File: src/rtl/spi_dc_pkg.sv
// Shared types and helpers for the parametrised daisy-chain SPI slave.
package spi_dc_pkg;

  typedef enum logic [1:0] {
    IDLE,
    RECEIVE,
    SEND
  } spi_dc_state_t;

  // Map transfer position k to the word bit it carries.
  function automatic int unsigned bit_pos(input int unsigned k,
                                          input int unsigned data_w,
                                          input bit          lsb_first);
    return lsb_first ? k : (data_w - 1 - k);
  endfunction

endpackage

File: src/rtl/spi_daisy_slave_param.sv
// Daisy-chain SPI slave clocked by sclk (negedge): receives one DATA_W word
// on sdi, then forwards either that word or tx_data on sdo.
module spi_daisy_slave_param
  import spi_dc_pkg::*;
#(
  parameter int unsigned DATA_W    = 8,
  parameter bit          LSB_FIRST = 1'b1,
  parameter bit          TX_SRC    = 1'b0
) (
  input  logic              sclk,
  input  logic              rst_n,
  input  logic              cs,
  input  logic              newd,
  input  logic              sdi,
  input  logic [DATA_W-1:0] tx_data,
  input  logic              rx_ack,
  output logic              sdo,
  output logic [DATA_W-1:0] rx_data,
  output logic              rx_valid,
  output logic              overrun,
  output logic              done_receiving,
  output logic              done_sending,
  output logic              frame_err,
  output logic              busy
);

  localparam int unsigned       CW      = $clog2(DATA_W + 1);
  localparam logic [CW-1:0]     LAST_RX = CW'(DATA_W - 1);
  localparam logic [CW-1:0]     LAST_TX = CW'(DATA_W);
  localparam logic [DATA_W-1:0] ONE     = DATA_W'(1);

  spi_dc_state_t     state_q, state_d;
  logic [CW-1:0]     cnt_q, cnt_d;
  logic [DATA_W-1:0] shift_q, shift_d;
  logic [DATA_W-1:0] txw_q, txw_d;
  logic [DATA_W-1:0] rx_data_q, rx_data_d;
  logic              sdo_q, sdo_d;
  logic              rx_valid_q, rx_valid_d;
  logic              overrun_q, overrun_d;
  logic              done_rx_q, done_rx_d;
  logic              done_tx_q, done_tx_d;
  logic              ferr_q, ferr_d;

  int unsigned       pos_k, pos_0;
  logic [DATA_W-1:0] word_in, tx_next, tx_first, tx_cur;
  logic              complete;

  // Next-state, datapath and rx handshake for the coming sclk negedge.
  always_comb begin
    state_d   = state_q;
    cnt_d     = cnt_q;
    shift_d   = shift_q;
    txw_d     = txw_q;
    rx_data_d = rx_data_q;
    sdo_d     = sdo_q;
    done_rx_d = 1'b0;
    done_tx_d = 1'b0;
    ferr_d    = 1'b0;
    complete  = 1'b0;

    pos_k    = bit_pos(32'(cnt_q), DATA_W, LSB_FIRST);
    pos_0    = bit_pos(0, DATA_W, LSB_FIRST);
    // Word as it stands after capturing sdi at the current position.
    word_in  = (shift_q & ~(ONE << pos_k)) | (DATA_W'(sdi) << pos_k);
    tx_next  = TX_SRC ? tx_data : word_in;
    tx_first = tx_next >> pos_0;
    tx_cur   = txw_q >> pos_k;

    unique case (state_q)
      IDLE: begin
        sdo_d = 1'b0;
        cnt_d = '0;
        if (!cs && newd) begin
          shift_d = DATA_W'(sdi) << pos_0;
          cnt_d   = CW'(1);
          state_d = RECEIVE;
        end
      end
      RECEIVE: begin
        if (cs) begin
          state_d = IDLE;
          cnt_d   = '0;
          sdo_d   = 1'b0;
          ferr_d  = 1'b1;
        end else if (cnt_q == LAST_RX) begin
          complete  = 1'b1;
          shift_d   = word_in;
          rx_data_d = word_in;
          txw_d     = tx_next;
          sdo_d     = tx_first[0];
          cnt_d     = CW'(1);
          done_rx_d = 1'b1;
          state_d   = SEND;
        end else begin
          shift_d = word_in;
          cnt_d   = cnt_q + 1'b1;
        end
      end
      SEND: begin
        if (cs) begin
          state_d = IDLE;
          cnt_d   = '0;
          sdo_d   = 1'b0;
          ferr_d  = 1'b1;
        end else if (cnt_q == LAST_TX) begin
          sdo_d     = 1'b0;
          done_tx_d = 1'b1;
          cnt_d     = '0;
          state_d   = IDLE;
        end else begin
          sdo_d = tx_cur[0];
          cnt_d = cnt_q + 1'b1;
        end
      end
      default: begin
        state_d = IDLE;
        cnt_d   = '0;
        sdo_d   = 1'b0;
      end
    endcase

    // Completion wins over ack for rx_valid; ack always clears overrun.
    rx_valid_d = complete ? 1'b1 : (rx_ack ? 1'b0 : rx_valid_q);
    overrun_d  = rx_ack ? 1'b0 : ((complete && rx_valid_q) ? 1'b1 : overrun_q);
  end

  // State and output registers, asynchronously cleared.
  always_ff @(negedge sclk or negedge rst_n) begin
    if (!rst_n) begin
      state_q    <= IDLE;
      cnt_q      <= '0;
      shift_q    <= '0;
      txw_q      <= '0;
      rx_data_q  <= '0;
      sdo_q      <= 1'b0;
      rx_valid_q <= 1'b0;
      overrun_q  <= 1'b0;
      done_rx_q  <= 1'b0;
      done_tx_q  <= 1'b0;
      ferr_q     <= 1'b0;
    end else begin
      state_q    <= state_d;
      cnt_q      <= cnt_d;
      shift_q    <= shift_d;
      txw_q      <= txw_d;
      rx_data_q  <= rx_data_d;
      sdo_q      <= sdo_d;
      rx_valid_q <= rx_valid_d;
      overrun_q  <= overrun_d;
      done_rx_q  <= done_rx_d;
      done_tx_q  <= done_tx_d;
      ferr_q     <= ferr_d;
    end
  end

  assign sdo            = sdo_q;
  assign rx_data        = rx_data_q;
  assign rx_valid       = rx_valid_q;
  assign overrun        = overrun_q;
  assign done_receiving = done_rx_q;
  assign done_sending   = done_tx_q;
  assign frame_err      = ferr_q;
  assign busy           = (state_q != IDLE);

endmodule

File: config.mk
export PLATFORM = asap7
export DESIGN_NAME = spi_daisy_slave_param
export DESIGN_NICKNAME = d
export VERILOG_FILES = /design/src/rtl/spi_dc_pkg.sv /design/src/rtl/spi_daisy_slave_param.sv
export SDC_FILE = /design/constraint.sdc
export NUM_CORES = 1
export LEC_CHECK = 0
export ABC_AREA = 0
export BUFFER_PORTS_ARGS = -buffer_cell BUFx2_ASAP7_75t_R
export CAP_MARGIN = 20
export CORE_ASPECT_RATIO = 1.2
export CORE_MARGIN = 1.5
export CORE_UTILIZATION = 43
export CORNER = BC
export CTS_BUF_LIST = BUFx2_ASAP7_75t_R BUFx4_ASAP7_75t_R BUFx8_ASAP7_75t_R
export DETAILED_ROUTE_END_ITERATION = 8
export PLACE_DENSITY = 0.68
export SETUP_SLACK_MARGIN = 10.0
export SLEW_MARGIN = 20
export SYNTH_ARGS = -nofsm -noshare
export SYNTH_HDL_FRONTEND = slang
export SYNTH_SLANG_ARGS = --single-unit
File: constraint.sdc
# times in ps, capacitances in fF
create_clock -name sclk -period 202 [get_ports sclk]
set_clock_uncertainty 20 [all_clocks]
set_input_delay 20.2 -clock sclk [delete_from_list [all_inputs] [get_ports sclk]]
set_output_delay 20.2 -clock sclk [all_outputs]
set_load 10 [all_outputs]
==> out/qor.txt, run 1 <==
I/O pin total -> 29
Worst-Skew Late Latency -> 52 ps
vias in the first global route -> 1818
Setup TNS -> -981 ps
Mapped Cells -> 156
CP Cell Sequence -> NAND2x1 > BUFx6f
global-route wire length before repair -> 828 µm
CTS Buf Count -> 3
Synth Warn # -> 1
area grow syn2layout -> 46.3%
crit-path max cell delay -> 45 ps
total chip power -> 0.462 mW
synthesized area -> 22.1 µm²
Final Slew Violations -> 0
placed cell area -> 28.2 µm²
CTS Buffer Depth -> 2
ranking of synthesized cells by area -> DFFASRHQNx1 46%, INVx1 5.3%, AO21x1 5.1%
worst slack, placed -> -60.0 ps
fin nets -> 274
Combinational Power Share -> 27.6%
Final WS setup -> -70.1 ps
total track usage -> 6.15%
die height -> 10.9 µm
Avg Inst Size Synth -> 0.142 µm²
# placed instances -> 276
failing checks -> negative setup slack
core area -> 49.0 µm²
# clock sinks -> 27
root buf cell -> BUFx2
CTS tree -> done
n_diodes -> 0
wire per inst -> 1.57 µm
Finished Cell Area -> 32.3 µm²
WP data arrival -> 232 ps
area of the multi-input gates -> 9.71 µm²
# rows -> 28
Vias/cell -> 5.74
fraction of layout cells with a size suffix above 1 -> 39.0%
hpwl dp -> 368 µm
WP data required -> 162 ps
Yosys reg bits -> 27
Hold Fails Final Rpt -> 0
Hold WS -> 17.3 ps
RePlAce Congestion -> 0.494
drt pass-1 iters -> 2
Reg clk slew, reported paths -> 12 ps
endpoints failing setup -> 18
Synth top area share -> 46.3%
Max H-tree Level -> 1
Die Wd -> 9.54 µm
Non-Filler Instances -> 315
RSZ-0062 raised after global routing -> yes
Worst Tran Pin Value -> 92.4 ps
PwrDens -> 14300 mW/mm²
drt drc -> 0
internal power -> 0.261 mW
critical path endpoint category -> output pin
die area -> 104 µm²
Final Core Density -> 66.0%
Distinct cells, synth -> 33
status -> complete, but fails checks
buffers added on ports -> 20
Vias -> 1807
GR Overflow Total -> 0
sequential area share after synthesis -> 46.3%
R2R setup slack -> 5 ps
crit path buf inv count -> 1
routed wire length -> 495 µm
biggest area consumer among synthesized cells -> DFFASRHQNx1
cts hold-fix bufs -> 0
Crit path max-delay family -> flip-flops
worst min-delay path class -> register to register
sw frac -> 43.4%
filler cell count -> 262
drt first-iter violations -> 33
FFs w/ async S/R, synth -> 100%
max_slew headroom -> 71.1%
largest net degree at the start of global routing -> 28
type of the worst setup path -> register to output pin
Sequential Area -> 10.2 µm²
peak supply drop -> 0.00426 V
clock network fraction of design power -> 38.7%
CP max-delay cell -> DFFASRHQNx1
worst-path maximum fanout -> 2
NetSw -> 0.200 mW
Flop pwr share -> 33.7%
ranking of synthesized cells by instance count -> 27 x DFFASRHQNx1, 27 x INVx1, 13 x AO21x1
Initial Util -> 45.1%
Startpoint Class -> register
Routed Antenna Nets -> 0
max_cap viols -> 0
Pleak -> 20.4 nW
predominant post-synthesis flop cell -> DFFASRHQNx1
[placed cells by master, fill, tap and decap left out, drive strengths merged, types with 6 or more instances in the layout]
cell type  Yosys  routed
AO21          14      14
INV           29      56
DFFASRHQN     27      27
TIEHI          1      27
OR3            6       6
AOI21          8       8
AND2           9       9
BUF            9      59
AND3           6       6
NAND2          8       8
[sequential cells by signal, indices dropped and copies added (netlist names), 2 cells and up]
register / cells
rx_data: 8
shift_q: 7
cnt_q: 4
state_q: 2
[cells by family (layout without fill, tap and decap cells)]
group / count (synthesis) / after routing / share of synthesized area [%]
buffers and inverters: 38 / 115 / 11.6
XOR/XNOR: 2 / 2 / 1.45
flip-flops: 27 / 27 / 46.3
AO/OA/AOI/OAI: 39 / 39 / 19.3
other: 1 / 27 / 0.198
AND/OR/NAND/NOR: 49 / 49 / 21.1
[path summary, 6_finish.rpt]
path,end,startpoint,depth (start not counted)
max in group asynchronous,cnt_q[1]$_DFF_NN0_,rst_n,1
max reg2reg,sdo$_DFFE_NN0P_,state_q[1]$_DFFE_NN0P_,7
min,shift_q[6]$_DFFE_NN0P_,shift_q[6]$_DFFE_NN0P_,1
max,busy,state_q[0]$_DFFE_NN0P_,2
min reg2reg,shift_q[6]$_DFFE_NN0P_,shift_q[6]$_DFFE_NN0P_,1
min in group asynchronous,overrun$_DFFE_NN0P_,rst_n,1
[final cells by class]
| class | count | area share, % |
|---|---|---|
| Clock inverter | 28 | 3.88 |
| Tie cell | 27 | 3.65 |
| Timing Repair Buffer | 56 | 19.0 |
| Inverter | 28 | 6.00 |
| Clock buffer | 3 | 0.677 |
| Sequential cell | 27 | 31.7 |
| Tap cell | 56 | 5.05 |
| Multi-Input combinational cell | 90 | 30.0 |
[per-layer routing]
layer  up-vias  share of wire, %  GRT usage (%)  wire [µm]
M7           -                 0              0          0
M6           0                 0              0          0
M5           0               3.4           2.88         17
M4          28               7.1           2.28         35
M3          99                57           13.5        282
M2         981                32           11.0        159
M1         699                 -              -          -
[repair_timing]
action	CTS	global route
resized for setup	62	1
pin swaps	9	5
setup buffers	7	3
gates cloned	0	0
endpoints found under the setup margin	39	34
endpoints found under the hold margin	0	0
[power groups by stage]
stage	logic, mW	registers (mW)	clock network, mW
floorplan	0.0849	0.158	0.0414
global placement	0.108	0.159	0.0414
detailed placement	0.108	0.159	0.0414
CTS	0.126	0.156	0.180
global route	0.131	0.156	0.199
finish	0.127	0.156	0.179
Power figures use the tool's default switching activity.
==> run 2, diff against run 1 <==
--- a/config.mk
+++ b/config.mk
@@ -10,11 +10,11 @@
 export CAP_MARGIN = 20
 export CORE_ASPECT_RATIO = 1.2
 export CORE_MARGIN = 1.5
-export CORE_UTILIZATION = 43
+export CORE_UTILIZATION = 50
 export CORNER = BC
 export CTS_BUF_LIST = BUFx2_ASAP7_75t_R BUFx4_ASAP7_75t_R BUFx8_ASAP7_75t_R
 export DETAILED_ROUTE_END_ITERATION = 8
-export PLACE_DENSITY = 0.68
+export PLACE_DENSITY = 0.76
 export SETUP_SLACK_MARGIN = 10.0
 export SLEW_MARGIN = 20
 export SYNTH_ARGS = -nofsm -noshare
==> out/qor.txt, run 2 (same netlist as run 1, synthesis figures left out) <==
status -> complete, but fails checks
failing checks -> negative setup slack
worst-path maximum fanout -> 2
placed cell area -> 28.2 µm²
Largest register FFs -> 8
Die Wd -> 9.07 µm
WP data arrival -> 232 ps
Final Slew Violations -> 0
M4 WL -> 45 µm
# clock sinks -> 27
area of the multi-input gates -> 9.93 µm²
Initial Util -> 52.0%
Sequential Area -> 10.2 µm²
Non-Filler Instances -> 315
Worst-Skew Late Latency -> 51 ps
die area -> 93.2 µm²
GR Overflow Total -> 0
CP Depth -> 2
Vias/cell -> 5.79
max_slew headroom -> 86.9%
most frequent cells in the layout -> 39 x INVx1, 27 x DFFASRHQNx1, 27 x TIEHIx1, 27 x BUFx3, 26 x BUFx6f
buffers added on ports -> 20
type of the worst setup path -> register to output pin
drt first-iter violations -> 29
peak supply drop -> 0.00393 V
Critical path origin -> state_q[1]$_DFFE_NN0P_
drt pass-1 iters -> 3
crit-path max cell delay -> 46 ps
Worst setup endpoint -> busy
wire per inst -> 1.60 µm
largest net degree at the start of global routing -> 28
CP Cell Sequence -> NAND2x1 > BUFx6f
routed wire length -> 503 µm
core area -> 42.5 µm²
Crit path max-delay family -> flip-flops
fin nets -> 278
RePlAce Congestion -> 0.508
Register-to-Register Path Depth -> 7
fraction of layout cells with a size suffix above 1 -> 39.9%
I/O pin total -> 29
Vias -> 1823
# placed instances -> 272
RSZ-0062 raised after global routing -> yes
Startpoint Class -> register
die height -> 10.3 µm
Setup TNS -> -1002 ps
CTS Buffer Depth -> 2
Pleak -> 22.1 nW
R2R Path Start -> state_q[1]$_DFFE_NN0P_
CTS Buf Count -> 3
WP data required -> 162 ps
Finished Cell Area -> 33.3 µm²
Reg clk slew, reported paths -> 12 ps
n_diodes -> 0
Hold Fails Final Rpt -> 0
global-route wire length before repair -> 806 µm
Final WS setup -> -70.2 ps
Max H-tree Level -> 1
total track usage -> 6.66%
# rows -> 26
Worst R2R End -> rx_data[5]$_DFFE_NN0P_
critical path endpoint category -> output pin
cts hold-fix bufs -> 0
PwrDens -> 13600 mW/mm²
hpwl dp -> 365 µm
Routed Antenna Nets -> 0
max_cap viols -> 0
drt drc -> 0
endpoints failing setup -> 31
area grow syn2layout -> 50.9%
CP max-delay cell -> DFFASRHQNx1
Min-Delay Startpoint -> shift_q[1]$_DFFE_NN0P_
Worst Tran Pin Value -> 42.1 ps
most common library cell in the layout ignoring fill and taps -> INVx1
vias in the first global route -> 1782
crit path buf inv count -> 1
M3 wire length -> 278 µm
WL M2 -> 168 µm
worst min-delay path class -> register to register
root buf cell -> BUFx2
CTS tree -> done
R2R setup slack -> -3 ps
filler cell count -> 180
-- run 2: cell count changes in the layout (fill, tap and decap cells not counted), sizes merged --
cell	delta
BUF	+4
-- run 2: timing repair --
item	4_1_cts	5_1_grt
gates resized for setup	67	7
pin swaps	13	8
endpoints found under the setup margin	39	31
setup buffers	8	5
-- run 2: power by group --
| part | leakage (nW) | internal [mW] | switching, mW | total, mW |
|---|---|---|---|---|
| registers | 2.92 | 0.147 | 0.00975 | 0.156 |
| logic | 18.6 | 0.0587 | 0.0685 | 0.127 |
| clock network | 0.587 | 0.0543 | 0.116 | 0.170 |
| total | 22.1 | 0.260 | 0.194 | 0.454 |
-- run 2: how the worst min path moves through the flow --
stage	endpoint	slack, ps	depth (start not counted)
floorplan	shift_q[1]$_DFFE_NN0P_	16	1
detailed placement	shift_q[1]$_DFFE_NN0P_	18	1
CTS	shift_q[1]$_DFFE_NN0P_	17	1
global placement	shift_q[1]$_DFFE_NN0P_	17	1
finish	shift_q[1]$_DFFE_NN0P_	17	1
global route	shift_q[1]$_DFFE_NN0P_	18	1
-- run 2: through the flow --
stage          power, mW  setup slack [ps]  util (%)  hold WS, ps
5_1_grt            0.480             -76.2      78.5         18.0
2_1_floorplan      0.284             -42.7         -         16.2
4_1_cts            0.450             -69.1      75.9         17.4
3_5_place_dp       0.309             -60.4      66.4         17.5
3_3_place_gp       0.308             -59.1      66.4         17.0
6_report           0.454             -70.2      78.5         17.3
-- run 2: final cells by class --
class / instances / share of cell area (%)
tie: 27 / 3.54
sequential: 27 / 30.7
clock inverter: 28 / 3.67
timing repair buffer: 60 / 21.3
inverter: 28 / 5.82
multi-input combinational: 90 / 29.8
tap: 52 / 4.55
clock buffer: 3 / 0.656
-- run 2: metal layers --
layer	global-route usage, %	vias to the layer above	part of all wire [%]
M6	0	0	0
M5	2.20	0	2.0
M2	12.8	1000	33
M1	-	707	-
M7	0	-	0
M3	14.2	99	55
M4	3.13	17	8.9
==> run 3, diff against run 2 <==
--- a/config.mk
+++ b/config.mk
@@ -5,7 +5,7 @@
 export SDC_FILE = /design/constraint.sdc
 export NUM_CORES = 1
 export LEC_CHECK = 0
-export ABC_AREA = 0
+export ABC_AREA = 1
 export BUFFER_PORTS_ARGS = -buffer_cell BUFx2_ASAP7_75t_R
 export CAP_MARGIN = 20
 export CORE_ASPECT_RATIO = 1.2
@@ -15,6 +15,7 @@
 export CTS_BUF_LIST = BUFx2_ASAP7_75t_R BUFx4_ASAP7_75t_R BUFx8_ASAP7_75t_R
 export DETAILED_ROUTE_END_ITERATION = 8
 export PLACE_DENSITY = 0.76
+export REMOVE_ABC_BUFFERS = 1
 export SETUP_SLACK_MARGIN = 10.0
 export SLEW_MARGIN = 20
 export SYNTH_ARGS = -nofsm -noshare
==> out/qor.txt, run 3 <==
status -> complete, but fails checks
failing checks -> negative setup slack
most common library cell in the layout ignoring fill and taps -> INVx1
Finished Cell Area -> 34.4 µm²
Worst Tran Pin Value -> 44.6 ps
fraction of layout cells with a size suffix above 1 -> 36.9%
Startpoint Class -> register
global-route wire length before repair -> 783 µm
vias in the first global route -> 1874
max_slew headroom -> 86.1%
# rows -> 27
RePlAce Congestion -> 0.497
CTS tree -> done
ranking of synthesized cells by area -> DFFASRHQNx1 43%, NAND2x1 10%, OAI21x1 5.9%
total track usage -> 6.17%
Largest register FFs -> 8
area grow syn2layout -> 46.2%
fin nets -> 305
Distinct cells, synth -> 29
RSZ-0062 raised after global routing -> yes
predominant post-synthesis flop cell -> DFFASRHQNx1
Vias -> 1827
worst min-delay path class -> register to register
Max H-tree Level -> 1
WP data arrival -> 233 ps
largest family of logic cells by synthesized area -> simple AND/OR/NAND/NOR gates
drt drc -> 0
cts hold-fix bufs -> 0
Initial Util -> 52.0%
peak supply drop -> 0.00386 V
# clock sinks -> 27
Mapped Cells -> 174
Non-Filler Instances -> 344
drt first-iter violations -> 19
critical path endpoint category -> output pin
Yosys reg bits -> 27
hpwl dp -> 356 µm
sequential area share after synthesis -> 43.4%
ranking of synthesized cells by instance count -> 27 x DFFASRHQNx1, 27 x INVx1, 27 x NAND2x1
Worst R2R End -> shift_q[0]$_DFFE_NN0P_
Avg Inst Size Synth -> 0.135 µm²
biggest area consumer among synthesized cells -> DFFASRHQNx1
wire per inst -> 1.34 µm
routed wire length -> 461 µm
FFs w/ async S/R, synth -> 100%
core area -> 45.3 µm²
Pleak -> 22.8 nW
WP data required -> 162 ps
Reg clk slew, reported paths -> 12 ps
Hold Crit Depth -> 1
R2R setup slack -> 5 ps
most frequent cells in the layout -> 49 x INVx1, 38 x BUFx3, 27 x DFFASRHQNx1, 27 x TIEHIx1, 26 x NAND2x1
Synth Warn # -> 1
die height -> 10.5 µm
Final WS setup -> -71.4 ps
GR Overflow Total -> 0
Register-to-Register Path Depth -> 8
R2R Path Start -> state_q[0]$_DFFE_NN0P_
worst slack, placed -> -68.1 ps
max_cap viols -> 0
total chip power -> 0.434 mW
Simple-Gate Fraction of Synth Area -> 26.6%
buffers added on ports -> 20
post-synthesis xor/xnor area fraction -> 0%
die area -> 97.5 µm²
PwrDens -> 12600 mW/mm²
Final Slew Violations -> 0
area fraction in compound gates after synthesis -> 18.6%
Min-Delay Startpoint -> shift_q[1]$_DFFE_NN0P_
CTS Buffer Depth -> 2
Setup TNS -> -972 ps
drt pass-1 iters -> 2
n_diodes -> 0
Vias/cell -> 5.31
endpoints failing setup -> 22
CTS Buf Count -> 3
placed cell area -> 30.0 µm²
Adder-Cell Fraction of Synth Area -> 0%
worst-path maximum fanout -> 2
Die Wd -> 9.27 µm
I/O pin total -> 29
largest net degree at the start of global routing -> 17
# placed instances -> 303
Hold Fails Final Rpt -> 0
type of the worst setup path -> register to output pin
Routed Antenna Nets -> 0
Worst-Skew Late Latency -> 53 ps
Worst Hold Path EP -> shift_q[1]$_DFFE_NN0P_
root buf cell -> BUFx2
Synth top area share -> 43.4%
synthesized area -> 23.6 µm²
==> run 3: kinds of logic (layout without fill, tap and decap cells) <==
| group | Yosys count | count (layout) |
|---|---|---|
| AND/OR/NAND/NOR | 65 | 65 |
| buffers and inverters | 40 | 130 |
| AO/OA/AOI/OAI | 41 | 41 |
| other | 1 | 27 |
| flip-flops | 27 | 27 |
==> run 3: timing repair <==
| action | 4_1_cts | 5_1_grt |
|---|---|---|
| setup buffers | 8 | 3 |
| endpoints found under the setup margin | 39 | 30 |
| gates resized for setup | 65 | 2 |
| pin swaps | 11 | 1 |
==> run 3: power breakdown <==
| group | leakage, nW | switching, mW | total, mW | internal (mW) |
|---|---|---|---|---|
| logic | 19.3 | 0.0633 | 0.108 | 0.0449 |
| clock network | 0.652 | 0.126 | 0.185 | 0.0594 |
| registers | 2.81 | 0.00607 | 0.140 | 0.134 |
| total | 22.8 | 0.195 | 0.434 | 0.239 |
==> run 3: worst max-delay path, stage by stage, from the launching register on <==
cell	delay (ps)
DFFASRHQNx1	46
NAND2x1	16
BUFx6f	18
==> run 3: how the worst max path moves through the flow <==
stage,startpoint,endpoint,slack [ps],cells after the start
final,state_q[0]$_DFFE_NN0P_,busy,-71,2
after floorplan,cs,rx_data[0]$_DFFE_NN0P_,-67,5
after detailed placement,cs,shift_q[0]$_DFFE_NN0P_,-68,8
after global routing,state_q[0]$_DFFE_NN0P_,busy,-78,2
after CTS,state_q[0]$_DFFE_NN0P_,busy,-70,2
after global placement,cs,shift_q[0]$_DFFE_NN0P_,-66,8
==> run 3: stage by stage <==
| step | hold WS, ps | utilization (%) |
|---|---|---|
| 5_1_grt | 20.6 | 76.1 |
| 3_3_place_gp | 18.8 | 66.3 |
| 2_1_floorplan | 18.0 | - |
| 6_report | 19.4 | 76.1 |
| 4_1_cts | 19.2 | 75.4 |
| 3_5_place_dp | 19.2 | 66.3 |
==> run 3: layer usage <==
metal | share of wire [%] | track usage [%] | routed length (µm)
M4 | 11 | 2.53 | 49
M2 | 30 | 11.2 | 140
M6 | 0 | 0 | 0
M7 | 0 | 0 | 0
M5 | 4.3 | 2.28 | 20
M3 | 54 | 13.9 | 251
==> run 3: cell type report <==
class	count	area, µm²
tie cells	27	1.18
inverters	33	1.69
well taps	54	1.57
multi-input cells	106	11.0
repair buffers	66	7.23
clock inverters	28	1.28
fillers	234	10.8
flip-flops and latches	27	10.2
clock buffers	3	0.219
